**config.mk**
```make
export PLATFORM = ihp-sg13g2
export DESIGN_NAME = issue_select_ctrl_flat
export DESIGN_NICKNAME = d
export VERILOG_FILES = /design/src/rtl/issue_select_if.sv /design/src/rtl/issue_select_ctrl.sv /design/src/flat_wrapper.sv
export SDC_FILE = /design/constraint.sdc
export NUM_CORES = 1
export LEC_CHECK = 0
export BUFFER_PORTS_ARGS = -buffer_cell sg13g2_buf_2
export CAP_MARGIN = 20
export CORE_ASPECT_RATIO = 0.5
export CORE_MARGIN = 20
export CORE_UTILIZATION = 45
export CTS_CLUSTER_DIAMETER = 30
export CTS_CLUSTER_SIZE = 4
export DETAILED_ROUTE_END_ITERATION = 10
export PLACE_DENSITY = 0.76
export SLEW_MARGIN = 20
export SYNTH_ARGS = -nofsm -noshare
export SYNTH_HDL_FRONTEND = slang
export SYNTH_SLANG_ARGS = --single-unit
export TNS_END_PERCENT = 50
```
**constraint.sdc**
```tcl
create_clock -name clk -period 4.5 [get_ports clk]
set_clock_uncertainty 0.15 [all_clocks]
set_input_delay 0.45 -clock clk [delete_from_list [all_inputs] [get_ports clk]]
set_output_delay 0.45 -clock clk [all_outputs]
set_load 0.02 [all_outputs]
```
**src/rtl/issue_select_if.sv**
```systemverilog
// Dispatch and issue-slot signal bundle for issue_select_ctrl.
// Handshake: a dispatch fires on any rising edge where dis_valid & dis_ready are both high; dis_slot names the slot written.
interface issue_select_if #(
    parameter int NUM_SLOTS = 8
);
    logic                 dis_valid;
    logic                 dis_ready;
    logic [NUM_SLOTS-1:0] dis_slot;
    logic [NUM_SLOTS-1:0] slot_request;
    logic [NUM_SLOTS-1:0] slot_grant;
    logic                 grant_valid;
    logic [NUM_SLOTS-1:0] slot_clear;

    modport master (
        output dis_valid,
        output slot_request,
        input  dis_ready,
        input  dis_slot,
        input  slot_grant,
        input  grant_valid,
        input  slot_clear
    );

    modport slave (
        input  dis_valid,
        input  slot_request,
        output dis_ready,
        output dis_slot,
        output slot_grant,
        output grant_valid,
        output slot_clear
    );
endinterface

```
**src/rtl/issue_select_ctrl.sv**
```systemverilog
// Issue-slot scheduler: allocates the lowest free slot on dispatch and grants
// the oldest occupied requester each cycle using an age matrix.
module issue_select_ctrl #(
    parameter int NUM_SLOTS = 8,
    parameter int CNT_W     = $clog2(NUM_SLOTS + 1)
) (
    input  logic             clk,
    input  logic             reset,
    issue_select_if.slave    bus,
    input  logic             fu_stall,
    input  logic             flush,
    output logic [CNT_W-1:0] occ_count,
    output logic             full,
    output logic             empty
);

    logic [NUM_SLOTS-1:0]                occupied;
    logic [NUM_SLOTS-1:0][NUM_SLOTS-1:0] age;       // age[i][j]: slot i older than slot j
    logic [NUM_SLOTS-1:0]                occupied_n;
    logic [NUM_SLOTS-1:0][NUM_SLOTS-1:0] age_n;
    logic [CNT_W-1:0]                    occ_count_n;

    logic [NUM_SLOTS-1:0] elig;
    logic [NUM_SLOTS-1:0] blocked;
    logic [NUM_SLOTS-1:0] winner;
    logic [NUM_SLOTS-1:0] free_sel;
    logic [NUM_SLOTS-1:0] survivors;
    logic                 any_free;
    logic                 fire;

    assign elig = bus.slot_request & occupied;

    // A slot loses if any other eligible slot is older than it.
    always_comb begin
        blocked = '0;
        for (int i = 0; i < NUM_SLOTS; i++) begin
            for (int j = 0; j < NUM_SLOTS; j++) begin
                if (elig[j] && age[j][i]) begin
                    blocked[i] = 1'b1;
                end
            end
        end
        winner = elig & ~blocked;
    end

    always_comb begin
        free_sel = '0;
        for (int i = NUM_SLOTS - 1; i >= 0; i--) begin
            if (!occupied[i]) begin
                free_sel    = '0;
                free_sel[i] = 1'b1;
            end
        end
    end

    assign any_free        = |(~occupied);
    assign bus.dis_ready   = any_free && !flush;
    assign bus.dis_slot    = bus.dis_ready ? free_sel : '0;
    assign fire            = bus.dis_valid && bus.dis_ready;
    assign bus.slot_grant  = (fu_stall || flush) ? '0 : winner;
    assign bus.grant_valid = |bus.slot_grant;
    assign bus.slot_clear  = flush ? occupied : bus.slot_grant;
    assign survivors       = occupied & ~bus.slot_grant;

    // A newly allocated slot is younger than every slot that survives this edge.
    always_comb begin
        occupied_n  = survivors | (fire ? bus.dis_slot : '0);
        occ_count_n = occ_count + CNT_W'(fire) - CNT_W'(bus.grant_valid);
        age_n       = '0;
        for (int i = 0; i < NUM_SLOTS; i++) begin
            for (int j = 0; j < NUM_SLOTS; j++) begin
                age_n[i][j] = age[i][j] && !bus.slot_grant[i] && !bus.slot_grant[j];
                if (fire && bus.dis_slot[j] && survivors[i]) begin
                    age_n[i][j] = 1'b1;
                end
                if (fire && bus.dis_slot[i]) begin
                    age_n[i][j] = 1'b0;
                end
            end
        end
    end

    always_ff @(posedge clk or posedge reset) begin
        if (reset) begin
            occupied  <= '0;
            age       <= '0;
            occ_count <= '0;
        end else if (flush) begin
            occupied  <= '0;
            age       <= '0;
            occ_count <= '0;
        end else begin
            occupied  <= occupied_n;
            age       <= age_n;
            occ_count <= occ_count_n;
        end
    end

    assign full  = (occ_count == CNT_W'(NUM_SLOTS));
    assign empty = (occ_count == '0);

endmodule

```
**src/flat_wrapper.sv**
```systemverilog
// flat-port wrapper written by rule: the top's interface ports become plain ports
module issue_select_ctrl_flat 
#(
    parameter int NUM_SLOTS = 8,
    parameter int CNT_W     = $clog2(NUM_SLOTS + 1)
)
  (clk, reset, fu_stall, flush, occ_count, full, empty, bus_dis_valid, bus_slot_request, bus_dis_ready, bus_dis_slot, bus_slot_grant, bus_grant_valid, bus_slot_clear);
  issue_select_if #(.NUM_SLOTS(NUM_SLOTS)) bus_i ();
  input  logic clk;
  input  logic reset;
  input  logic fu_stall;
  input  logic flush;
  output logic [CNT_W-1:0] occ_count;
  output logic full;
  output logic empty;
  input wire logic [$bits(bus_i.dis_valid)-1:0] bus_dis_valid;
  input wire logic [$bits(bus_i.slot_request)-1:0] bus_slot_request;
  output wire logic [$bits(bus_i.dis_ready)-1:0] bus_dis_ready;
  output wire logic [$bits(bus_i.dis_slot)-1:0] bus_dis_slot;
  output wire logic [$bits(bus_i.slot_grant)-1:0] bus_slot_grant;
  output wire logic [$bits(bus_i.grant_valid)-1:0] bus_grant_valid;
  output wire logic [$bits(bus_i.slot_clear)-1:0] bus_slot_clear;
  assign bus_i.dis_valid = bus_dis_valid;
  assign bus_i.slot_request = bus_slot_request;
  assign bus_dis_ready = bus_i.dis_ready;
  assign bus_dis_slot = bus_i.dis_slot;
  assign bus_slot_grant = bus_i.slot_grant;
  assign bus_grant_valid = bus_i.grant_valid;
  assign bus_slot_clear = bus_i.slot_clear;
  issue_select_ctrl #(.NUM_SLOTS(NUM_SLOTS), .CNT_W(CNT_W)) u_core (.clk(clk), .reset(reset), .bus(bus_i), .fu_stall(fu_stall), .flush(flush), .occ_count(occ_count), .full(full), .empty(empty));
endmodule
```
==> results of run 1 <==
[metal layers]
| layer | part of all wire, % | vias to the layer above | global-route usage [%] |
|---|---|---|---|
| Metal1 | - | 1822 | - |
| Metal2 | 42 | 1778 | 18.8 |
| Metal3 | 51 | 155 | 15.0 |
| Metal4 | 6.3 | 8 | 0.330 |
| Metal5 | 0.59 | - | 0 |
[logic make-up after synthesis]
group | count (synthesis) | share of synthesized area [%]
buf+inv | 48 | 5.02
flops | 76 | 52.0
compound gates | 79 | 11.2
xor+xnor | 1 | 0.203
simple gates | 247 | 31.6
[worst paths after layout]
check	start	endpoint	slack, ns	cells past startpoint
worst max register to register	u_core.occupied[0]	u_core.age[23]	2.34	7
min in group asynchronous	reset	u_core.age[22]	0.36	2
worst min register to register	u_core.age[0]	u_core.age[0]	0.13	1
max in group asynchronous	reset	u_core.occ_count[2]	2.66	7
worst min-delay path	u_core.age[0]	u_core.age[0]	0.13	1
worst max-delay path	u_core.occupied[2]	bus_grant_valid	1.98	9
[area by class of cell]
| type | count | share of cell area [%] |
|---|---|---|
| inverter | 15 | 0.969 |
| multi-input combinational | 327 | 36.6 |
| clock inverter | 4 | 0.258 |
| sequential | 76 | 44.2 |
| clock buffer | 17 | 8.89 |
| timing repair buffer | 95 | 9.13 |
[metrics by stage]
step / cell area (um^2) / setup WS (ns) / total power [uW] / std cells / hold slack [ns]
finish: 8430 / 1.98 / 1740 / 534 / 0.127
global route: 8430 / 1.84 / 1780 / 534 / 0.135
CTS: 8430 / 2.00 / 1740 / 534 / 0.129
detailed placement: 7650 / 2.25 / 992 / 513 / 0.122
global placement: 7650 / 2.28 / 992 / 513 / 0.119
floorplan: 7160 / 2.37 / 963 / 451 / 0.104
[flip-flops by register name (all words and copies together) (netlist names)]
signal            flops
u_core.occupied       8
u_core.age           64
u_core.occ_count      4
[worst max-delay path: cells and delay by family (launching register included)]
family	cells	cell delay [ns]
DFF	1	0.23
and+or+nand+nor	5	0.68
buffers and inverters	4	0.73
[synth_stat cells (all sizes together)]
| library cell | n | area share (%) |
|---|---|---|
| nand3 | 83 | 11 |
| nand3b | 3 | 0.53 |
| xor2 | 1 | 0.20 |
| a21oi | 33 | 4.2 |
| nand4 | 14 | 2.1 |
| o21ai | 9 | 1.1 |
| nor3 | 7 | 1.1 |
| buf | 33 | 3.9 |
| nand2 | 20 | 2.2 |
| or4 | 12 | 2.4 |
| a22oi | 28 | 4.2 |
| nor2 | 77 | 8.1 |
| inv | 15 | 1.1 |
| dfrbpq | 76 | 52 |
| or3 | 2 | 0.35 |
| and4 | 2 | 0.41 |
| and2 | 12 | 1.5 |
| a21o | 9 | 1.6 |
| nand2b | 4 | 0.51 |
| nor2b | 6 | 0.76 |
| nor4 | 3 | 0.91 |
| or2 | 2 | 0.25 |
[power by group]
group,switching [uW],internal (uW)
clock,224,534
sequential,3.33,918
combinational,46.4,17.2
==> results.sh, run 1 <==
export IMPL_finalMaxSlewViolations=0
export IMPL_crit_required_ns=3.90
export IMPL_drive_gt1_share_pct=13.9
export IMPL_synth_warnings=1
export IMPL_cp_common_cell="buf_1"
export IMPL_routed_wl_mm=17.2
export IMPL_cellLeakagePower_uw=0.449
export IMPL_avgSynthCellArea_um2=15.9
export IMPL_fmax_ghz=0.396
export IMPL_die_x_um=218
export IMPL_portBuffers=44
export IMPL_wl_per_cell_um=32.2
export IMPL_grt_pass1_wl_mm=26.5
export IMPL_num_io_pins=45
export IMPL_drv_fanout=1
export IMPL_final_common_cell="nand3_1"
export IMPL_taps=0
export IMPL_most_common_layout_cells="83 x nand3_1, 76 x dfrbpq_1, 72 x nor2_1"
export IMPL_drt_pass1_iter_count=4
export IMPL_synth_seq_area_share_pct=52.0
export IMPL_nNetsFinal=545
export IMPL_dp_hpwl_mm=12.7
export IMPL_cts_root_buf="buf_8"
export IMPL_synth_cell_types=28
export IMPL_hold_violations=0
export IMPL_synthCells=451
export IMPL_slew_headroom_pct=81.3
export IMPL_path_class="flip-flop to output port"
export IMPL_clkLatencyLatePin_ns=0.29
export IMPL_cts_hold_buf=0
export IMPL_initial_core_util_pct=48.4
export IMPL_grt_setup_unrepaired="false"
export IMPL_wl_metal2_mm=7.30
export IMPL_worst_setup_path_start_kind="flip-flop"
export IMPL_multi_input_area_um2=3080
export IMPL_critPathArrivalTime_ns=1.92
export IMPL_cts_tree="done"
export IMPL_syn_nets=464
export IMPL_path_max_fanout=8
export IMPL_drv_cap=0
export IMPL_regArea_um2=3720
export IMPL_worst_pin_slew_ns=0.468
export IMPL_clock_sinks=76
export IMPL_h_tree_depth=4
export IMPL_setup_violations=0
export IMPL_numCtsBuffers=17
export IMPL_violations="max-fanout violations"
export IMPL_wl_metal4_mm=1.08
export IMPL_syn_to_final_growth_pct=17.6
export IMPL_grt_pass1_vias=3814
export IMPL_gr_usage_all_layers_pct=8.39
export IMPL_path_cells="buf_1 -> buf_1 -> nand3_1 -> nand4_1 -> or4_1 -> buf_1 -> and4_1 -> nand2_1 -> buf_2"
export IMPL_layout_min_cycle_time_ns=2.52
export IMPL_clkTransAtPathRegs_ns=0.03
export IMPL_cts_setup_buffers=0
export IMPL_wl_metal3_mm=8.72
export IMPL_die_area_um2=28200
export IMPL_antenna_found_initial=0
export IMPL_nFillCells=793
export IMPL_worst_ir_drop_vdd_uv=4080
export IMPL_die_h_um=129
export IMPL_ant_nets=0
export IMPL_slowest_stage="buf_1"
export IMPL_design_core_area_um2=14800
export IMPL_gp_congestion=0.528
export IMPL_final_util_pct=56.9
export IMPL_cts_resized=0
export IMPL_antenna_cells=0
export IMPL_routed_via_count=3763
export IMPL_grt_max_degree=17
export IMPL_p_per_area_nw_per_um2=207
export IMPL_hold_class="flip-flop to flip-flop"
export IMPL_outcome="finished with violations"
export IMPL_clk_path_buf_depth=2
export IMPL_rows=22
export IMPL_crit_path_end_kind="output port"
export IMPL_drt_iter0_drc=269
export IMPL_ys_seq_elements=76
export IMPL_vias_per_cell=7.05
export IMPL_fin_crit_sh_pct=56.1
export IMPL_drc=0
export IMPL_max_stage_delay_ns=0.25
export IMPL_syn_area_um2=7160
export IMPL_tns_ns=0
export IMPL_grt_ovfl_total=0
Note: power is estimated with default switching activity, not from simulation.
==> run 2: changes to the inputs <==
clock period = 2.37 ns   (was 4.5 ns; I/O delays follow)
==> run 2 against run 1 <==
Effect of this change: the run still ends with max-fanout violations unresolved; die area unchanged; clock-buffer cell count unchanged; sequential share of layout area down 0.21 points; final area up 0.47%; largest power group unchanged.
==> results.sh, run 2 (synthesis gave the netlist of run 1 again) <==
export IMPL_max_stage_delay_ns=0.29
export IMPL_regArea_um2=3720
export IMPL_h_tree_depth=4
export IMPL_syn_to_final_growth_pct=18.2
export IMPL_rows=22
export IMPL_clk_path_buf_depth=2
export IMPL_hold_depth=4
export IMPL_num_io_pins=45
export IMPL_cts_root_buf="buf_8"
export IMPL_dp_hpwl_mm=13.3
export IMPL_p_clk_share_pct=43.5
export IMPL_crit_start="u_core.occupied[0]"
export IMPL_highest_layer="Metal5"
export IMPL_drt_iter0_drc=215
export IMPL_slowest_stage="and4_1"
export IMPL_dp_slack_ns=0.512
export IMPL_taps=0
export IMPL_die_x_um=218
export IMPL_drv_fanout=1
export IMPL_internal_power_uw=2790
export IMPL_initial_core_util_pct=48.4
export IMPL_crit_path_end_kind="output port"
export IMPL_vias_per_cell=6.99
export IMPL_nFillCells=810
export IMPL_stdcell_count=539
export IMPL_wl_metal4_um=798
export IMPL_finalMaxSlewViolations=0
export IMPL_layout_min_cycle_time_ns=2.22
export IMPL_drive_gt1_share_pct=14.1
export IMPL_hold_violations=0
export IMPL_power_frac_seq_pct=52.9
export IMPL_violations="max-fanout violations"
export IMPL_grt_setup_unrepaired="false"
export IMPL_p_comb_share_pct=3.7
export IMPL_routed_via_count=3768
export IMPL_critPathArrivalTime_ns=1.83
export IMPL_final_common_cell="nand3_1"
export IMPL_drc=0
export IMPL_cts_resized=0
export IMPL_dp_cells=518
export IMPL_fmax_ghz=0.450
export IMPL_p_per_area_nw_per_um2=391
export IMPL_multi_input_area_um2=3080
export IMPL_fin_crit_sh_pct=93.7
export IMPL_clock_sinks=76
export IMPL_swShare_pct=15.7
export IMPL_setup_violations=0
export IMPL_crit_required_ns=1.98
export IMPL_nNetsFinal=550
export IMPL_path_cells="buf_1 -> nand3_1 -> nand3_1 -> or4_1 -> and4_1 -> buf_1 -> nand2_1 -> buf_2"
export IMPL_die_h_um=129
export IMPL_most_common_layout_cells="83 x nand3_1, 76 x dfrbpq_1, 72 x nor2_1"
export IMPL_path_class="flip-flop to output port"
export IMPL_cp_depth=8
export IMPL_ant_nets=0
export IMPL_fin_ws_ns=0.148
export IMPL_routed_wl_mm=17.4
export IMPL_antenna_found_initial=0
export IMPL_cts_setup_buffers=0
export IMPL_die_area_um2=28200
export IMPL_antenna_cells=0
export IMPL_drt_pass1_iter_count=5
export IMPL_numCtsBuffers=17
export IMPL_worst_pin_slew_ns=0.449
export IMPL_worst_setup_path_start_kind="flip-flop"
export IMPL_drv_cap=0
export IMPL_r2r_cells=6
export IMPL_top_regs="u_core.age x64, u_core.occupied x8, u_core.occ_count x4"
export IMPL_p_sw_uw=519
export IMPL_design_core_area_um2=14800
export IMPL_wl_metal3_mm=8.88
export IMPL_grt_ovfl_total=0
export IMPL_slew_headroom_pct=82.1
export IMPL_wl_metal2_mm=7.66
export IMPL_cts_hold_buf=0
export IMPL_path_max_fanout=7
export IMPL_r2r_start="u_core.occupied[1]"
export IMPL_cp_top_family="simple AND/OR/NAND/NOR gates"
export IMPL_tns_ns=0
export IMPL_cts_tree="done"
export IMPL_portBuffers=44
export IMPL_outcome="finished with violations"
export IMPL_grt_pass1_wl_mm=26.9
export IMPL_worst_ir_drop_vdd_uv=6440
export IMPL_grt_max_degree=17
export IMPL_regMostFlops="u_core.age"
export IMPL_wl_per_cell_um=32.3
export IMPL_grt_pass1_vias=3897
export IMPL_gr_usage_all_layers_pct=8.52
export IMPL_clkTransAtPathRegs_ns=0.03
export IMPL_hold_class="input pin to flip-flop"
export IMPL_gp_congestion=0.510
export IMPL_cp_buffers_inverters=3
export IMPL_largest_register_ffs=64
export IMPL_clkLatencyLatePin_ns=0.29
export IMPL_cellLeakagePower_uw=0.444
export IMPL_min_delay_start="bus_dis_valid"
[run 2: changes by cell type in the layout (fill, tap and decap cells not counted), sizes merged]
cell	change
buf	+5
[run 2: worst min-delay path, cell delays in order]
cell	delay [ns]
buf_2	0.07
and2_1	0.10
nor2_1	0.05
and2_1	0.07
[run 2: cell type report]
type                            instances  share of cell area (%)
Clock buffer                           17                    8.85
Clock inverter                          4                   0.257
Inverter                               15                   0.964
Multi-Input combinational cell        327                    36.4
Sequential cell                        76                    44.0
Timing Repair Buffer                  100                    9.56
[run 2: path summary, 6_finish.rpt]
check                                 endpoint  slack [ns]
setup reg to reg           u_core.occ_count[3]        0.48
hold reg to reg                  u_core.age[9]        0.13
hold / removal                   u_core.age[9]        0.12
max in group asynchronous  u_core.occ_count[1]        1.27
min in group asynchronous       u_core.age[14]        0.19
setup / recovery               bus_grant_valid        0.15
[run 2: through the flow]
step	power, uW	instance area, um^2	utilization [%]	hold WS (ns)
global route	3380	8470	57.2	0.115
floorplan	1830	7160	-	0.104
CTS	3320	8470	57.2	0.0936
global placement	1880	7690	52.0	0.117
detailed placement	1890	7690	52.0	0.116
finish	3310	8470	57.2	0.121
[run 2: layer usage]
layer	GRT usage, %	vias up
Metal3	15.5	160
Metal1	-	1828
Metal5	0	-
Metal4	0.181	8
Metal2	18.8	1772
[run 2: power groups by stage]
stage	combinational (uW)	clock, uW	sequential, uW
after detailed placement	120	0	1770
after CTS	121	1450	1750
after floorplan	60.4	0	1770
after global placement	119	0	1760
final	122	1440	1750
after global routing	133	1500	1750
==> run 3: changes to the inputs <==
PLACE_DENSITY = not set   (was 0.76)
PLACE_DENSITY_LB_ADDON = 0.05   (was not set)
==> run 3 against run 2 <==
Effect of this change: the flow still finishes with violations (max-fanout violations); core utilization shrank 0.074 points; clock power hardly changed; sequential power barely moved; flip-flop and latch count did not move; largest power group unchanged.
==> results.sh, run 3 (synthesis gave the netlist of run 1 again) <==
export IMPL_clkLatencyLatePin_ns=0.30
export IMPL_wl_metal2_mm=8.12
export IMPL_syn_to_final_growth_pct=18.0
export IMPL_h_tree_depth=4
export IMPL_r2r_start="u_core.occupied[6]"
export IMPL_antenna_cells=0
export IMPL_drv_fanout=1
export IMPL_cts_setup_buffers=0
export IMPL_violations="max-fanout violations"
export IMPL_hold_violations=0
export IMPL_use_metal3_pct=16.5
export IMPL_fin_crit_sh_pct=91.3
export IMPL_worst_pin_slew_ns=0.434
export IMPL_most_common_layout_cells="83 x nand3_1, 76 x dfrbpq_1, 72 x nor2_1"
export IMPL_cts_hold_buf=0
export IMPL_finalMaxSlewViolations=0
export IMPL_largest_register_ffs=64
export IMPL_p_per_area_nw_per_um2=392
export IMPL_dp_slack_ns=0.466
export IMPL_grt_use_metal2_pct=20.0
export IMPL_layout_min_cycle_time_ns=2.16
export IMPL_cts_tree="done"
export IMPL_slew_headroom_pct=82.7
export IMPL_drt_iter0_drc=200
export IMPL_dp_hpwl_mm=14.3
export IMPL_crit_start="u_core.occupied[4]"
export IMPL_path_cells="buf_1 -> nand3_1 -> nand4_1 -> or4_1 -> and4_1 -> nand2_1 -> buf_2"
export IMPL_grt_setup_unrepaired="false"
export IMPL_routed_wl_mm=18.6
export IMPL_r2r_cells=9
export IMPL_crit_required_ns=1.98
export IMPL_setup_violations=0
export IMPL_portBuffers=44
export IMPL_ant_nets=0
export IMPL_worst_setup_path_start_kind="flip-flop"
export IMPL_gp_congestion=0.505
export IMPL_taps=0
export IMPL_rrSetupSlack_ns=0.45
export IMPL_grt_pass1_wl_mm=28.1
export IMPL_drive_gt1_share_pct=14.5
export IMPL_cts_root_buf="buf_8"
export IMPL_busiest_layer="Metal2"
export IMPL_regMostFlops="u_core.age"
export IMPL_cellLeakagePower_uw=0.444
export IMPL_path_max_fanout=8
export IMPL_hold_ws_ns=0.0579
export IMPL_cts_resized=0
export IMPL_drv_cap=0
export IMPL_routed_via_count=3732
export IMPL_final_common_cell="nand3_1"
export IMPL_rows=22
export IMPL_finalPower_uw=3320
export IMPL_hold_class="input pin to flip-flop"
export IMPL_r2r_end="u_core.occ_count[2]"
export IMPL_wl_metal3_mm=9.45
export IMPL_worst_ir_drop_vdd_uv=5880
export IMPL_die_x_um=218
export IMPL_design_core_area_um2=14800
export IMPL_wl_per_cell_um=34.7
export IMPL_gr_usage_all_layers_pct=9.09
export IMPL_vias_per_cell=6.95
export IMPL_grtUsagemetal4_pct=0
export IMPL_initial_core_util_pct=48.4
export IMPL_tns_ns=0
export IMPL_critPathArrivalTime_ns=1.78
export IMPL_endpoint="bus_grant_valid"
export IMPL_grt_pass1_vias=3956
export IMPL_top_regs="u_core.age x64, u_core.occupied x8, u_core.occ_count x4"
export IMPL_slowest_stage="dfrbpq_1"
export IMPL_outcome="finished with violations"
export IMPL_clkTransAtPathRegs_ns=0.03
export IMPL_drc=0
export IMPL_crit_path_end_kind="output port"
export IMPL_nNetsFinal=548
export IMPL_numCtsBuffers=17
export IMPL_max_stage_delay_ns=0.30
export IMPL_clk_path_buf_depth=2
export IMPL_antenna_found_initial=0
export IMPL_wl_metal4_um=861
export IMPL_drt_pass1_iter_count=4
export IMPL_grt_ovfl_total=0
export IMPL_grt_max_degree=17
export IMPL_fin_ws_ns=0.205
export IMPL_fmax_ghz=0.462
export IMPL_clock_sinks=76
export IMPL_num_io_pins=45
export IMPL_die_h_um=129
export IMPL_die_area_um2=28200
export IMPL_path_class="flip-flop to output port"
## run 3: cell types whose count changed in the layout (fill, tap and decap cells not counted)
cell / delta
buf_2: +2
buf_1: -4
## run 3: how the worst min path moves through the flow
stage,start,endpoint,slack (ns),cells past startpoint
3_3_place_gp,u_core.age[0],u_core.age[0],0.12,1
4_1_cts,flush,u_core.age[0],0.05,3
6_report,flush,u_core.age[0],0.06,3
5_1_grt,flush,u_core.age[0],0.07,3
2_1_floorplan,u_core.age[0],u_core.age[0],0.10,1
3_5_place_dp,u_core.age[27],u_core.age[27],0.12,1
## run 3: cell type report
cell class,count,area [um^2]
clock buffers,17,749
clock inverters,4,21.8
fillers,808,6350
inverters,15,81.6
multi-input cells,327,3080
flip-flops and latches,76,3720
repair buffers,98,798
## run 3: critical path: cells and delay by family (launching register included)
kind	cells	cell delay, ns
DFF	1	0.30
buffers and inverters	2	0.31
and+or+nand+nor	5	0.86
## run 3: stage by stage
step	std cells	util [%]	area [um^2]
6_report	537	57.1	8460
5_1_grt	537	57.1	8460
4_1_cts	537	57.1	8460
3_5_place_dp	516	51.9	7680
3_3_place_gp	516	51.9	7680
2_1_floorplan	451	-	7160
## run 3: where the power goes
| group | internal [uW] | switching [uW] |
|---|---|---|
| Clock | 1010 | 433 |
| Combinational | 33.2 | 85.9 |
| Sequential | 1740 | 7.45 |
## run 3: metal layers
metal   share of wire, %  vias to the layer above
Metal2                44                     1753
Metal5               1.0                        -
Metal4               4.6                        8
Metal1                 -                     1830
Metal3                51                      141
